==> src/rtl/morse_pkg.sv <==
// Shared definitions for the Morse key timer: FSM state encoding and the
// timing thresholds, expressed in Morse units.
package morse_pkg;

    typedef enum logic [1:0] {
        S_IDLE    = 2'd0,
        S_MARK    = 2'd1,
        S_GAP     = 2'd2,
        S_CHARGAP = 2'd3
    } state_t;

    localparam int DASH_UNITS = 2;
    localparam int CHAR_UNITS = 2;
    localparam int WORD_UNITS = 5;
    localparam int SAT_UNITS  = 7;

    // Counter width able to hold the saturated mark length.
    function automatic int cnt_width(input int unit_cycles);
        return $clog2(SAT_UNITS * unit_cycles + 1);
    endfunction

endpackage

==> src/rtl/key_debounce.sv <==
// Level debouncer: output follows input only after DEBOUNCE_CYCLES consecutive
// samples at the new level, so both edges are delayed by DEBOUNCE_CYCLES.
module key_debounce #(
    parameter int DEBOUNCE_CYCLES = 16
) (
    input  logic clk,
    input  logic rst,
    input  logic din,
    output logic dout
);

    localparam int W = $clog2(DEBOUNCE_CYCLES + 1);
    localparam logic [W-1:0] LAST = W'(DEBOUNCE_CYCLES - 1);

    logic [W-1:0] cnt;

    always_ff @(posedge clk or negedge rst) begin
        if (!rst) begin
            cnt  <= '0;
            dout <= 1'b0;
        end else if (din == dout) begin
            cnt <= '0;
        end else if (cnt == LAST) begin
            dout <= din;
            cnt  <= '0;
        end else begin
            cnt <= cnt + 1'b1;
        end
    end

endmodule

==> src/rtl/morse_key_timer.sv <==
// Morse key timer: classifies key marks into dot/dash and gaps into char/word
// spaces as one-cycle pulses. Optional debounce via MORSE_KEY_DEBOUNCE_EN.
module morse_key_timer
    import morse_pkg::*;
#(
    parameter int UNIT_CYCLES     = 1000,
    parameter int DEBOUNCE_CYCLES = 16
) (
    input  logic clk,
    input  logic rst,
    input  logic key_in,
    output logic dot_out,
    output logic dash_out,
    output logic char_space_out,
    output logic word_space_out
);

    localparam int CW = cnt_width(UNIT_CYCLES);
    localparam logic [CW-1:0] DASH_MIN  = CW'(DASH_UNITS * UNIT_CYCLES);
    localparam logic [CW-1:0] CHAR_LAST = CW'(CHAR_UNITS * UNIT_CYCLES - 1);
    localparam logic [CW-1:0] WORD_LAST = CW'(WORD_UNITS * UNIT_CYCLES - 1);
    localparam logic [CW-1:0] SAT_MAX   = CW'(SAT_UNITS * UNIT_CYCLES);
    localparam logic [CW-1:0] CNT_FIRST = CW'(1);

    generate
        if (UNIT_CYCLES < 2 || UNIT_CYCLES > 65535 || DEBOUNCE_CYCLES < 1) begin : g_bad_param
            $error("morse_key_timer: parameter out of range");
        end
    endgenerate

    logic   sync_q1;
    logic   sync_q2;
    logic   key_clean;
    state_t state;
    logic [CW-1:0] cnt;

    always_ff @(posedge clk or negedge rst) begin
        if (!rst) begin
            sync_q1 <= 1'b0;
            sync_q2 <= 1'b0;
        end else begin
            sync_q1 <= key_in;
            sync_q2 <= sync_q1;
        end
    end

`ifdef MORSE_KEY_DEBOUNCE_EN
    key_debounce #(
        .DEBOUNCE_CYCLES(DEBOUNCE_CYCLES)
    ) u_debounce (
        .clk  (clk),
        .rst  (rst),
        .din  (sync_q2),
        .dout (key_clean)
    );
`else
    assign key_clean = sync_q2;
`endif

    // cnt holds the number of samples already seen in the current interval;
    // the transition sample itself is the first, hence loads of CNT_FIRST.
    always_ff @(posedge clk or negedge rst) begin
        if (!rst) begin
            state          <= S_IDLE;
            cnt            <= '0;
            dot_out        <= 1'b0;
            dash_out       <= 1'b0;
            char_space_out <= 1'b0;
            word_space_out <= 1'b0;
        end else begin
            dot_out        <= 1'b0;
            dash_out       <= 1'b0;
            char_space_out <= 1'b0;
            word_space_out <= 1'b0;
            case (state)
                S_IDLE: begin
                    if (key_clean) begin
                        state <= S_MARK;
                        cnt   <= CNT_FIRST;
                    end
                end
                S_MARK: begin
                    if (key_clean) begin
                        if (cnt != SAT_MAX) cnt <= cnt + 1'b1;
                    end else begin
                        if (cnt < DASH_MIN) dot_out  <= 1'b1;
                        else                dash_out <= 1'b1;
                        state <= S_GAP;
                        cnt   <= CNT_FIRST;
                    end
                end
                S_GAP: begin
                    if (key_clean) begin
                        state <= S_MARK;
                        cnt   <= CNT_FIRST;
                    end else begin
                        if (cnt == CHAR_LAST) begin
                            char_space_out <= 1'b1;
                            state          <= S_CHARGAP;
                        end
                        cnt <= cnt + 1'b1;
                    end
                end
                S_CHARGAP: begin
                    if (key_clean) begin
                        state <= S_MARK;
                        cnt   <= CNT_FIRST;
                    end else if (cnt == WORD_LAST) begin
                        word_space_out <= 1'b1;
                        state          <= S_IDLE;
                        cnt            <= '0;
                    end else begin
                        cnt <= cnt + 1'b1;
                    end
                end
                default: begin
                    state <= S_IDLE;
                    cnt   <= '0;
                end
            endcase
        end
    end

endmodule

==> config.mk <==
export PLATFORM = asap7
export DESIGN_NAME = morse_key_timer
export DESIGN_NICKNAME = d
export VERILOG_FILES = /design/src/rtl/morse_pkg.sv /design/src/rtl/key_debounce.sv /design/src/rtl/morse_key_timer.sv
export SDC_FILE = /design/constraint.sdc
export NUM_CORES = 1
export LEC_CHECK = 0
export ABC_AREA = 0
export BUFFER_PORTS_ARGS = -buffer_cell BUFx2_ASAP7_75t_R
export CORE_MARGIN = 1
export CORE_UTILIZATION = 46
export CORNER = TC
export DETAILED_ROUTE_END_ITERATION = 12
export PLACE_DENSITY = 0.69
export SYNTH_ARGS = -nofsm -noshare
export SYNTH_HDL_FRONTEND = slang
export SYNTH_SLANG_ARGS = --single-unit
==> constraint.sdc <==
# times in ps, capacitances in fF
create_clock -name clk -period 525 [get_ports clk]
set_clock_uncertainty 15 [all_clocks]
set_input_delay 105 -clock clk [delete_from_list [all_inputs] [get_ports clk]]
set_output_delay 105 -clock clk [all_outputs]
set_load 2 [all_outputs]
Yosys cells after proc, flatten, opt, wreduce, memory -nomap -nowiden

Index checks and enable logic that the tools add are counted.

Add/subtract/negate cells: 1
Eq/ne operators: 11
Mux-type cells: 26
Magnitude comparators: 1
Reductions and logical operators: 3

Operators with widths:

| cell                  | count |
|---|---|
| $mux 13               | 6 |
| $pmux 13 s4           | 1 |
| $add 13x1->13 const B | 1 |
| $eq 13x11->1 const B  | 1 |
| $eq 13x13->1 const B  | 1 |
| $lt 13x11->1 const B  | 1 |
| $ne 13x13->1 const B  | 1 |
| $mux 1                | 12 |
| $mux 2                | 6 |
| $ne 3x3->1 const B    | 3 |
| $pmux 2 s4            | 1 |
| $eq 2x2->1 const B    | 2 |
| $ne 2x2->1 const B    | 2 |
| $reduce_and 4->1      | 1 |
| $eq 2x1->1 const B    | 1 |
| $logic_not 2->1       | 1 |
| $reduce_and 2->1      | 1 |

Bits of input ports: 3
Register bits: 21
Logic and storage cells: 50
Output and inout port bits: 4

Logic depth before layout (Yosys ltp)

Gate-level depths: netlist (run 1).

Word-level depth: 4
Gate-level depth with buffers: 6
Mapped depth without buffers: 5

Least setup slack after synthesis (run 1)

Ideal clock, no wire load.

Path kind: register -> register
From: register cnt[4]
To: register cnt[12]
Setup time: 18.5 ps
Arrival: 256.4 ps
Setup slack: 235.0 ps
Required time: 491.5 ps
Cell stages (with the launch flop): 7
Cell sequence: DFFASRHQNx1 > BUFx6f > OR4x1 > OR4x2 > OR4x1 > XNOR2x1 > AND2x4

Cells in the longest elaborated chain, start to end: 4
Elaborated cells between the ends (all ways): 11
Those cells by class: add/sub (1); eq/ne (3); mux (6); reduce/logical (1)

Ends and longest elaborated chain:

| element                                              | RTL line                                      | source |
|---|---|---|
| start: declaration                                   | morse_key_timer.sv:35                         | `logic [CW-1:0] cnt;` |
| start signal: assignment                             | morse_key_timer.sv:84                         | `if (cnt != SAT_MAX) cnt <= cnt + 1'b1;` |
| start signal: assignment                             | morse_key_timer.sv:101                        | `cnt <= cnt + 1'b1;` |
| start signal: assignment                             | morse_key_timer.sv:113                        | `cnt <= cnt + 1'b1;` |
| $add 13x1->13 / $eq 13x13->1 (equally long branches) | -                                             |  |
| $mux 13 (on tied branches)                           | morse_key_timer.sv:108, morse_key_timer.sv:84 |  |
| $mux 13 (on tied branches)                           | morse_key_timer.sv:105, morse_key_timer.sv:83 |  |
| $pmux 13 s4                                          | morse_key_timer.sv:75                         | `case (state)` |

Parallel ways exist; a longest one is shown, timed or not. The select of a mux whose other input is x is not followed.
A chain may end at the register's enable or synchronous reset.

Final worst setup path (run 1)

From: register cnt[3]
To: register cnt[12]

The elaborated chain is that of the path after synthesis.

==> results.sh, run 1 <==
export IMPL_netlist_top_cells_area="DFFASRHQNx1 48%, AND3x1 6.4%, INVx1 5.6%"
export IMPL_clkTransAtPathRegs_ps=36
export IMPL_fin_util_pct=56.2
export IMPL_grt_use_total_pct=4.99
export IMPL_cts_tree="done"
export IMPL_ys_seq_area_share_pct=48.4
export IMPL_core_area_um2=33.7
export IMPL_synth_top_area_cell="DFFASRHQNx1"
export IMPL_cts_max_level=1
export IMPL_finalSetupViolations=0
export IMPL_clock_sinks=21
export IMPL_synth_flop_cell="DFFASRHQNx1"
export IMPL_ys_warn_count=1
export IMPL_setup_tns_ps=0
export IMPL_final_setup_worst_slack_ps=208
export IMPL_max_freq_ghz=3.16
export IMPL_rows=21
export IMPL_drt_total_wl_um=253
export IMPL_max_cap_violations=0
export IMPL_dr_total_vias=1110
export IMPL_grt_setup_unrepaired="no"
export IMPL_yosysUniqueCellTypes=27
export IMPL_status="finished, final reports clean"
export IMPL_clkLatencyLatePin_ps=47
export IMPL_clk_path_buf_depth=2
export IMPL_cts_resized=0
export IMPL_cts_buffers_inserted=3
export IMPL_fin_crit_sh_pct=60.3
export IMPL_wl_m2_um=104
export IMPL_postRouteAntennaNets=0
export IMPL_drc=0
export IMPL_use_m3_pct=10.4
export IMPL_fin_hold_ws_ps=31.2
export IMPL_die_area_um2=63.7
export IMPL_synth_async_sr_flop_share_pct=100
export IMPL_max_slew_worst_pin_slew_ps=96.1
export IMPL_use_m4_pct=0.951
export IMPL_fp_dieW_um=7.98
export IMPL_overflow=0
export IMPL_drtIter0Drc=4
export IMPL_wl_per_cell_um=1.36
export IMPL_viasPerCell=5.97
export IMPL_syn_area_um2=16.5
export IMPL_nFillCells=189
export IMPL_dr_wl_m4_um=13
export IMPL_end_kind="flip-flop"
export IMPL_hold_buffers=0
export IMPL_top_level_ports=7
export IMPL_drt_pre_antenna_iters=2
export IMPL_worst_setup_path_type="flip-flop to flip-flop"
export IMPL_finalHoldViolations=0
export IMPL_area_delta_synth_final_pct=15.0
export IMPL_m2_usage_pct=11.3
export IMPL_cp_max_fo=9
export IMPL_post_cts_setup_buffers=0
export IMPL_post_place_ws_ps=218
export IMPL_die_y_um=7.98
export IMPL_period_minus_slack_ps=317
export IMPL_m3_length_um=130
export IMPL_grt_max_degree=22
export IMPL_grt_pass1_vias=1031
export IMPL_p_leak_nw=12.0
export IMPL_start_util_pct=48.9
export IMPL_drive_gt1_share_pct=18.1
export IMPL_port_buffers=6
export IMPL_grt_busiest_layer="M2"
export IMPL_worstHoldPathType="flip-flop to flip-flop"
export IMPL_fin_total_pwr_mw=0.109
export IMPL_maxSlewViolCount=0
export IMPL_post_dp_hpwl_um=185
export IMPL_ir_drop_uv=1990
export IMPL_diodes=0
export IMPL_grt_pass1_wl_um=428
export IMPL_fin_nets=148
export IMPL_yosysTopAreaCellShare_pct=48.4
export IMPL_cp_arrival_ps=334
export IMPL_powerDensity_nw_per_um2=5740
export IMPL_syn_avg_cell_area_um2=0.138
export IMPL_critical_path_required_ps=542
export IMPL_ys_ff_latch=21
export IMPL_root_buffer="BUFx2"
export IMPL_crit_path_start_kind="flip-flop"
export IMPL_syn_inst=119
export IMPL_relSlewSlack_pct=70.0
export IMPL_routabilityCongestion=0.465
==> flip-flops by register name (all words and copies together) (netlist names) <==
signal	flops
word_space_out	1
dash_out	1
char_space_out	1
state	2
key_clean	1
sync_q1	1
dot_out	1
cnt	13
==> final timing paths <==
path / startpoint / end / slack (ps) / cells past startpoint
max in group asynchronous: rst / cnt[1] / 424 / 1
worst min-delay path: sync_q1 / key_clean / 31 / 1
worst max register to register: cnt[3] / cnt[12] / 208 / 5
worst max-delay path: cnt[3] / cnt[12] / 208 / 5
worst min register to register: sync_q1 / key_clean / 31 / 1
min in group asynchronous: rst / dot_out / 47 / 1
==> Yosys cell counts, types with 2 or more instances <==
cell / number
OA21x2: 3
OR5x1: 2
AOI21x1: 2
AO21x1: 3
AND3x1: 12
AND2x2: 4
DFFASRHQNx1: 21
OR4x1: 5
NAND2x1: 10
OR2x2: 5
AND5x1: 2
INVx1: 21
OR3x1: 9
OAI21x1: 3
AND4x1: 4
BUFx2: 2
==> per-layer routing <==
| metal | part of all wire [%] | vias to the layer above |
|---|---|---|
| M1 | - | 428 |
| M2 | 41 | 632 |
| M3 | 51 | 44 |
| M4 | 5.1 | 6 |
| M5 | 1.6 | 0 |
| M6 | 0 | 0 |
| M7 | 0 | - |
==> where the power goes <==
group | internal, mW | switching [mW] | leakage [nW] | total [mW]
Clock | 0.0139 | 0.0142 | 0.512 | 0.0281
Combinational | 0.0140 | 0.0195 | 8.28 | 0.0336
Sequential | 0.0399 | 0.00696 | 3.20 | 0.0468
==> metrics by stage <==
step,instances,instance area (um2)
6_report,186,18.9
3_3_place_gp,182,18.5
4_1_cts,186,18.9
3_5_place_dp,182,18.5
5_1_grt,186,18.9
2_1_floorplan,139,17.3
==> layout by cell type, fill, tap and decap left out, types with 2 or more instances in the layout <==
cell	count
AND5x1	2
AND4x1	4
AOI21x1	2
TIEHIx1	21
AND3x1	12
AND2x2	4
INVx1	21
OR5x1	2
DFFASRHQNx1	21
OA21x2	3
BUFx2	9
OR4x1	5
OR2x2	5
OAI21x1	3
NAND2x1	10
OR3x1	9
AO21x1	3
==> logic make-up (layout without fill, tap and decap cells) <==
kind of cell           after synthesis  in the layout  synth area share [%]
AO/OA/AOI/OAI                       14             14                  9.21
XOR/XNOR                             1              1                  1.06
buffers and inverters               26             31                  8.59
flip-flops                          21             21                  48.4
other                                1             21                 0.266
AND/OR/NAND/NOR                     56             56                  32.5
==> cell type report <==
class	count	area, um2	share of cell area [%]
clock buffer	4	0.423	2.23
tie	21	0.919	4.85
sequential	21	7.96	42.1
timing repair buffer	6	0.437	2.31
inverter	21	0.919	4.85
tap	42	1.22	6.47
multi-input combinational	71	7.04	37.2
==> worst max-delay path: stages, from the launching register on <==
cell,delay [ps]
DFFASRHQNx1,95
OR4x1,50
OR4x2,55
OR4x1,48
XNOR2x1,17
AND2x4,21
Power figures use the tool's default switching activity.
==> run 2: changes to the inputs <==
Clock period 525 ps to 300 ps, I/O delays scaled along.
==> results.sh, run 2 (same netlist as run 1, synthesis figures left out) <==
export IMPL_post_dp_hpwl_um=219
export IMPL_regMostFlops="cnt"
export IMPL_start_util_pct=48.9
export IMPL_p_comb_share_pct=37.7
export IMPL_port_buffers=6
export IMPL_cts_tree="done"
export IMPL_relSlewSlack_pct=68.6
export IMPL_critPathLaunch="cnt[7]"
export IMPL_grt_use_total_pct=5.74
export IMPL_viasPerCell=5.78
export IMPL_clkTransAtPathRegs_ps=35
export IMPL_r2r_end="state[1]"
export IMPL_root_buffer="BUFx2"
export IMPL_fin_crit_sh_pct=94.6
export IMPL_cts_max_level=1
export IMPL_postRouteAntennaNets=0
export IMPL_top_level_ports=7
export IMPL_critical_path_required_ps=329
export IMPL_cts_buffers_inserted=3
export IMPL_area_delta_synth_final_pct=19.9
export IMPL_drt_total_wl_um=284
export IMPL_die_area_um2=63.7
export IMPL_grt_pass1_wl_um=477
export IMPL_end_kind="flip-flop"
export IMPL_nFillCells=192
export IMPL_post_cts_setup_buffers=0
export IMPL_ir_drop_uv=3180
export IMPL_diodes=0
export IMPL_drtIter0Drc=29
export IMPL_core_area_um2=33.7
export IMPL_clkLatencyLatePin_ps=47
export IMPL_timing_rr_start="cnt[7]"
export IMPL_die_y_um=7.98
export IMPL_wl_per_cell_um=1.44
export IMPL_highest_layer="M5"
export IMPL_drive_gt1_share_pct=23.9
export IMPL_setup_tns_ps=0
export IMPL_fp_dieW_um=7.98
export IMPL_m3_length_um=158
export IMPL_top_regs="cnt x13, state x2"
export IMPL_dr_wl_m4_um=16
export IMPL_routabilityCongestion=0.475
export IMPL_p_seq_share_pct=41.8
export IMPL_grt_max_degree=22
export IMPL_finalHoldViolations=0
export IMPL_clock_sinks=21
export IMPL_powerDensity_nw_per_um2=9460
export IMPL_worst_setup_path_type="flip-flop to flip-flop"
export IMPL_cp_max_fo=13
export IMPL_maxSlewViolCount=0
export IMPL_fin_hold_ws_ps=3.08
export IMPL_grt_setup_unrepaired="no"
export IMPL_swShare_pct=39.5
export IMPL_max_freq_ghz=3.52
export IMPL_max_cap_violations=0
export IMPL_overflow=0
export IMPL_drt_pre_antenna_iters=2
export IMPL_crit_path_start_kind="flip-flop"
export IMPL_switching_power_mw=0.0738
export IMPL_clock_power_share_pct=20.6
export IMPL_period_minus_slack_ps=284
export IMPL_grt_pass1_vias=1113
export IMPL_dr_total_vias=1138
export IMPL_max_slew_worst_pin_slew_ps=101
export IMPL_worstHoldPathType="primary input to asynchronous set/reset pin"
export IMPL_status="finished, final reports clean"
export IMPL_wl_m2_um=103
export IMPL_cp_arrival_ps=313
export IMPL_rows=21
export IMPL_intPower_mw=0.113
export IMPL_drc=0
export IMPL_largest_reg_flops=13
export IMPL_fin_nets=159
export IMPL_clk_path_buf_depth=2
export IMPL_layout_common_cells="21 x INVx1, 21 x DFFASRHQNx1, 21 x TIEHIx1"
export IMPL_reg2reg_slack_ps=16
export IMPL_finalSetupViolations=0
export IMPL_worstRegToRegCells=5
export IMPL_p_leak_nw=13.6
-- run 2: cell count changes in the layout (fill, tap and decap cells not counted) --
cell	before	now
BUFx3	0	10
BUFx10	1	0
BUFx2	9	11
-- run 2: power by group through the flow --
stage	registers, mW	clock network (mW)	logic (mW)
4_1_cts	0.0781	0.0391	0.0703
2_1_floorplan	0.0812	0	0.0540
6_report	0.0780	0.0384	0.0704
3_3_place_gp	0.0797	0	0.0683
5_1_grt	0.0787	0.0406	0.0739
3_5_place_dp	0.0801	0	0.0698
-- run 2: how the worst max path moves through the flow --
stage / slack [ps] / to
final: 16 / state[1]
after global routing: 8 / state[1]
after CTS: 15 / state[1]
after detailed placement: 21 / state[1]
after global placement: 23 / state[1]
after floorplan: 10 / cnt[12]
-- run 2: critical path: stages (launching register included) --
cell         delay, ps
DFFASRHQNx1         77
INVx1               21
AND4x1              33
AND5x1              50
OAI21x1             41
AO22x1              43
-- run 2: layout make-up --
class / instances / area [um2] / area share, %
Sequential cell: 21 / 7.96 / 40.3
Clock buffer: 4 / 0.292 / 1.48
Timing Repair Buffer: 17 / 1.39 / 7.02
Tie cell: 21 / 0.919 / 4.65
Inverter: 21 / 0.919 / 4.65
Multi-Input combinational cell: 71 / 7.04 / 35.7
Tap cell: 42 / 1.22 / 6.20
-- run 2: what timing repair did --
item	CTS	global route
hold buffers	1	0
hold endpoints to repair	1	0
resized for setup	0	0
-- run 2: layer usage --
metal	up-vias	global-route usage, %
M7	-	0
M3	44	13.1
M4	6	1.33
M1	450	-
M2	638	11.6
M6	0	0
M5	0	1.79
-- run 2: metrics by stage --
| step | setup slack, ps | cell area (um2) | instances | util (%) | power [mW] |
|---|---|---|---|---|---|
| 3_3_place_gp | 23.4 | 19.4 | 192 | 57.5 | 0.148 |
| 2_1_floorplan | 10.0 | 17.3 | 139 | - | 0.135 |
| 3_5_place_dp | 21.0 | 19.4 | 192 | 57.5 | 0.150 |
| 5_1_grt | 7.92 | 19.7 | 197 | 58.6 | 0.193 |
| 6_report | 16.2 | 19.7 | 197 | 58.6 | 0.187 |
| 4_1_cts | 15.1 | 19.7 | 197 | 58.6 | 0.187 |
==> run 3: changes to the inputs <==
Clock period 300 ps to 310 ps, I/O delays scaled along.
==> results.sh, run 3 (same netlist as run 1, synthesis figures left out) <==
export IMPL_status="finished, final reports clean"
export IMPL_end_kind="flip-flop"
export IMPL_cp_max_fo=6
export IMPL_max_freq_ghz=3.45
export IMPL_critPathLaunch="cnt[2]"
export IMPL_reg2reg_slack_ps=21
export IMPL_clk_path_buf_depth=2
export IMPL_relSlewSlack_pct=69.9
export IMPL_finalSetupViolations=0
export IMPL_area_delta_synth_final_pct=19.4
export IMPL_clkTransAtPathRegs_ps=35
export IMPL_cts_max_level=1
export IMPL_cpMaxStageDelayCell="DFFASRHQNx1"
export IMPL_worst_setup_path_type="flip-flop to flip-flop"
export IMPL_period_minus_slack_ps=289
export IMPL_die_area_um2=63.7
export IMPL_crit_chain="OR3x1 > OR4x2 > OR4x1 > XNOR2x1 > AND2x4"
export IMPL_drt_pre_antenna_iters=2
export IMPL_drive_gt1_share_pct=23.4
export IMPL_root_buffer="BUFx2"
export IMPL_finalHoldViolations=0
export IMPL_fin_util_pct=58.4
export IMPL_drt_total_wl_um=264
export IMPL_clock_sinks=21
export IMPL_postRouteAntennaNets=0
export IMPL_die_y_um=7.98
export IMPL_overflow=0
export IMPL_post_dp_hpwl_um=206
export IMPL_drc=0
export IMPL_r2r_end="cnt[12]"
export IMPL_nFillCells=174
export IMPL_grt_pass1_wl_um=458
export IMPL_max_slew_worst_pin_slew_ps=96.2
export IMPL_critPathMaxStageDelay_ps=73
export IMPL_largest_reg_flops=13
export IMPL_fp_dieW_um=7.98
export IMPL_maxSlewViolCount=0
export IMPL_wl_per_cell_um=1.35
export IMPL_cts_buffers_inserted=3
export IMPL_start_util_pct=48.9
export IMPL_fin_crit_sh_pct=93.4
export IMPL_path_depth=5
export IMPL_top_level_ports=7
export IMPL_port_buffers=6
export IMPL_grt_use_total_pct=5.38
export IMPL_viasPerCell=5.65
export IMPL_design_area_um2=19.7
export IMPL_top_regs="cnt x13, state x2"
export IMPL_critical_path_required_ps=327
export IMPL_dpl_cell_area_um2=19.3
export IMPL_cts_tree="done"
export IMPL_cp_top_family="simple AND/OR/NAND/NOR gates"
export IMPL_layout_common_cells="21 x INVx1, 21 x DFFASRHQNx1, 21 x TIEHIx1"
export IMPL_grt_max_degree=22
export IMPL_fin_total_pwr_mw=0.178
export IMPL_setup_tns_ps=0
export IMPL_instances_no_fill=196
export IMPL_diodes=0
export IMPL_crit_path_start_kind="flip-flop"
export IMPL_ir_drop_uv=2900
export IMPL_max_cap_violations=0
export IMPL_timing_rr_start="cnt[2]"
export IMPL_drtIter0Drc=53
export IMPL_rows=21
export IMPL_core_area_um2=33.7
export IMPL_dr_total_vias=1107
export IMPL_grt_pass1_vias=1029
export IMPL_p_leak_nw=13.4
export IMPL_worstRegToRegCells=5
export IMPL_place_inst=191
export IMPL_regMostFlops="cnt"
export IMPL_cp_endpoint="cnt[12]"
export IMPL_routabilityCongestion=0.477
export IMPL_worstHoldPathType="primary input to asynchronous set/reset pin"
export IMPL_powerDensity_nw_per_um2=9050
export IMPL_fin_nets=158
export IMPL_grt_setup_unrepaired="no"
export IMPL_critical_path_buf_inv_count=0
export IMPL_cp_arrival_ps=306
export IMPL_clkLatencyLatePin_ps=47
export IMPL_post_cts_setup_buffers=0
==> run 3: cell type report <==
cell class                      count  area (um2)  area share [%]
Timing Repair Buffer               16        1.30            6.60
Tap cell                           42        1.22            6.23
Tie cell                           21       0.919            4.67
Inverter                           21       0.919            4.67
Clock buffer                        4       0.292            1.48
Sequential cell                    21        7.96            40.5
Multi-Input combinational cell     71        7.04            35.8
==> run 3: stage by stage <==
stage	hold WS, ps	worst slack (ps)
6_report	4.78	20.5
5_1_grt	4.67	15.2
4_1_cts	5.01	21.4
3_5_place_dp	33.4	26.2
3_3_place_gp	32.5	29.3
2_1_floorplan	25.8	20.0
==> run 3: what timing repair did <==
item	in CTS	in global routing
hold buffers	1	0
gates resized for setup	0	0
hold endpoints to repair	1	0
==> run 3: layer usage <==
layer / track usage, % / routed length (um) / up-vias
M1: - / - / 449
M2: 12.2 / 106 / 601
M3: 11.1 / 135 / 50
M4: 1.39 / 18 / 7
M5: 1.59 / 4 / 0
M6: 0 / 0 / 0
M7: 0 / 0 / -
==> run 3: worst min path at each step <==
stage          cells past startpoint             end    start  slack (ps)
3_5_place_dp                       1       key_clean  sync_q1          33
5_1_grt                            1         cnt[11]      rst           5
2_1_floorplan                      0  char_space_out      rst          26
4_1_cts                            1          cnt[6]      rst           5
3_3_place_gp                       1       key_clean  sync_q1          32
6_report                           1          cnt[6]      rst           5
==> run 3: report_power, final <==
part	internal [mW]	total, mW	switching, mW
sequential	0.0675	0.0754	0.00784
combinational	0.0282	0.0663	0.0381
clock	0.0132	0.0362	0.0230
==> run 3: worst register-to-register path: cells and delay by family, from the launching register on <==
kind,cells,stage delay (ps)
xor+xnor,1,17
flops,1,73
simple gates,4,170
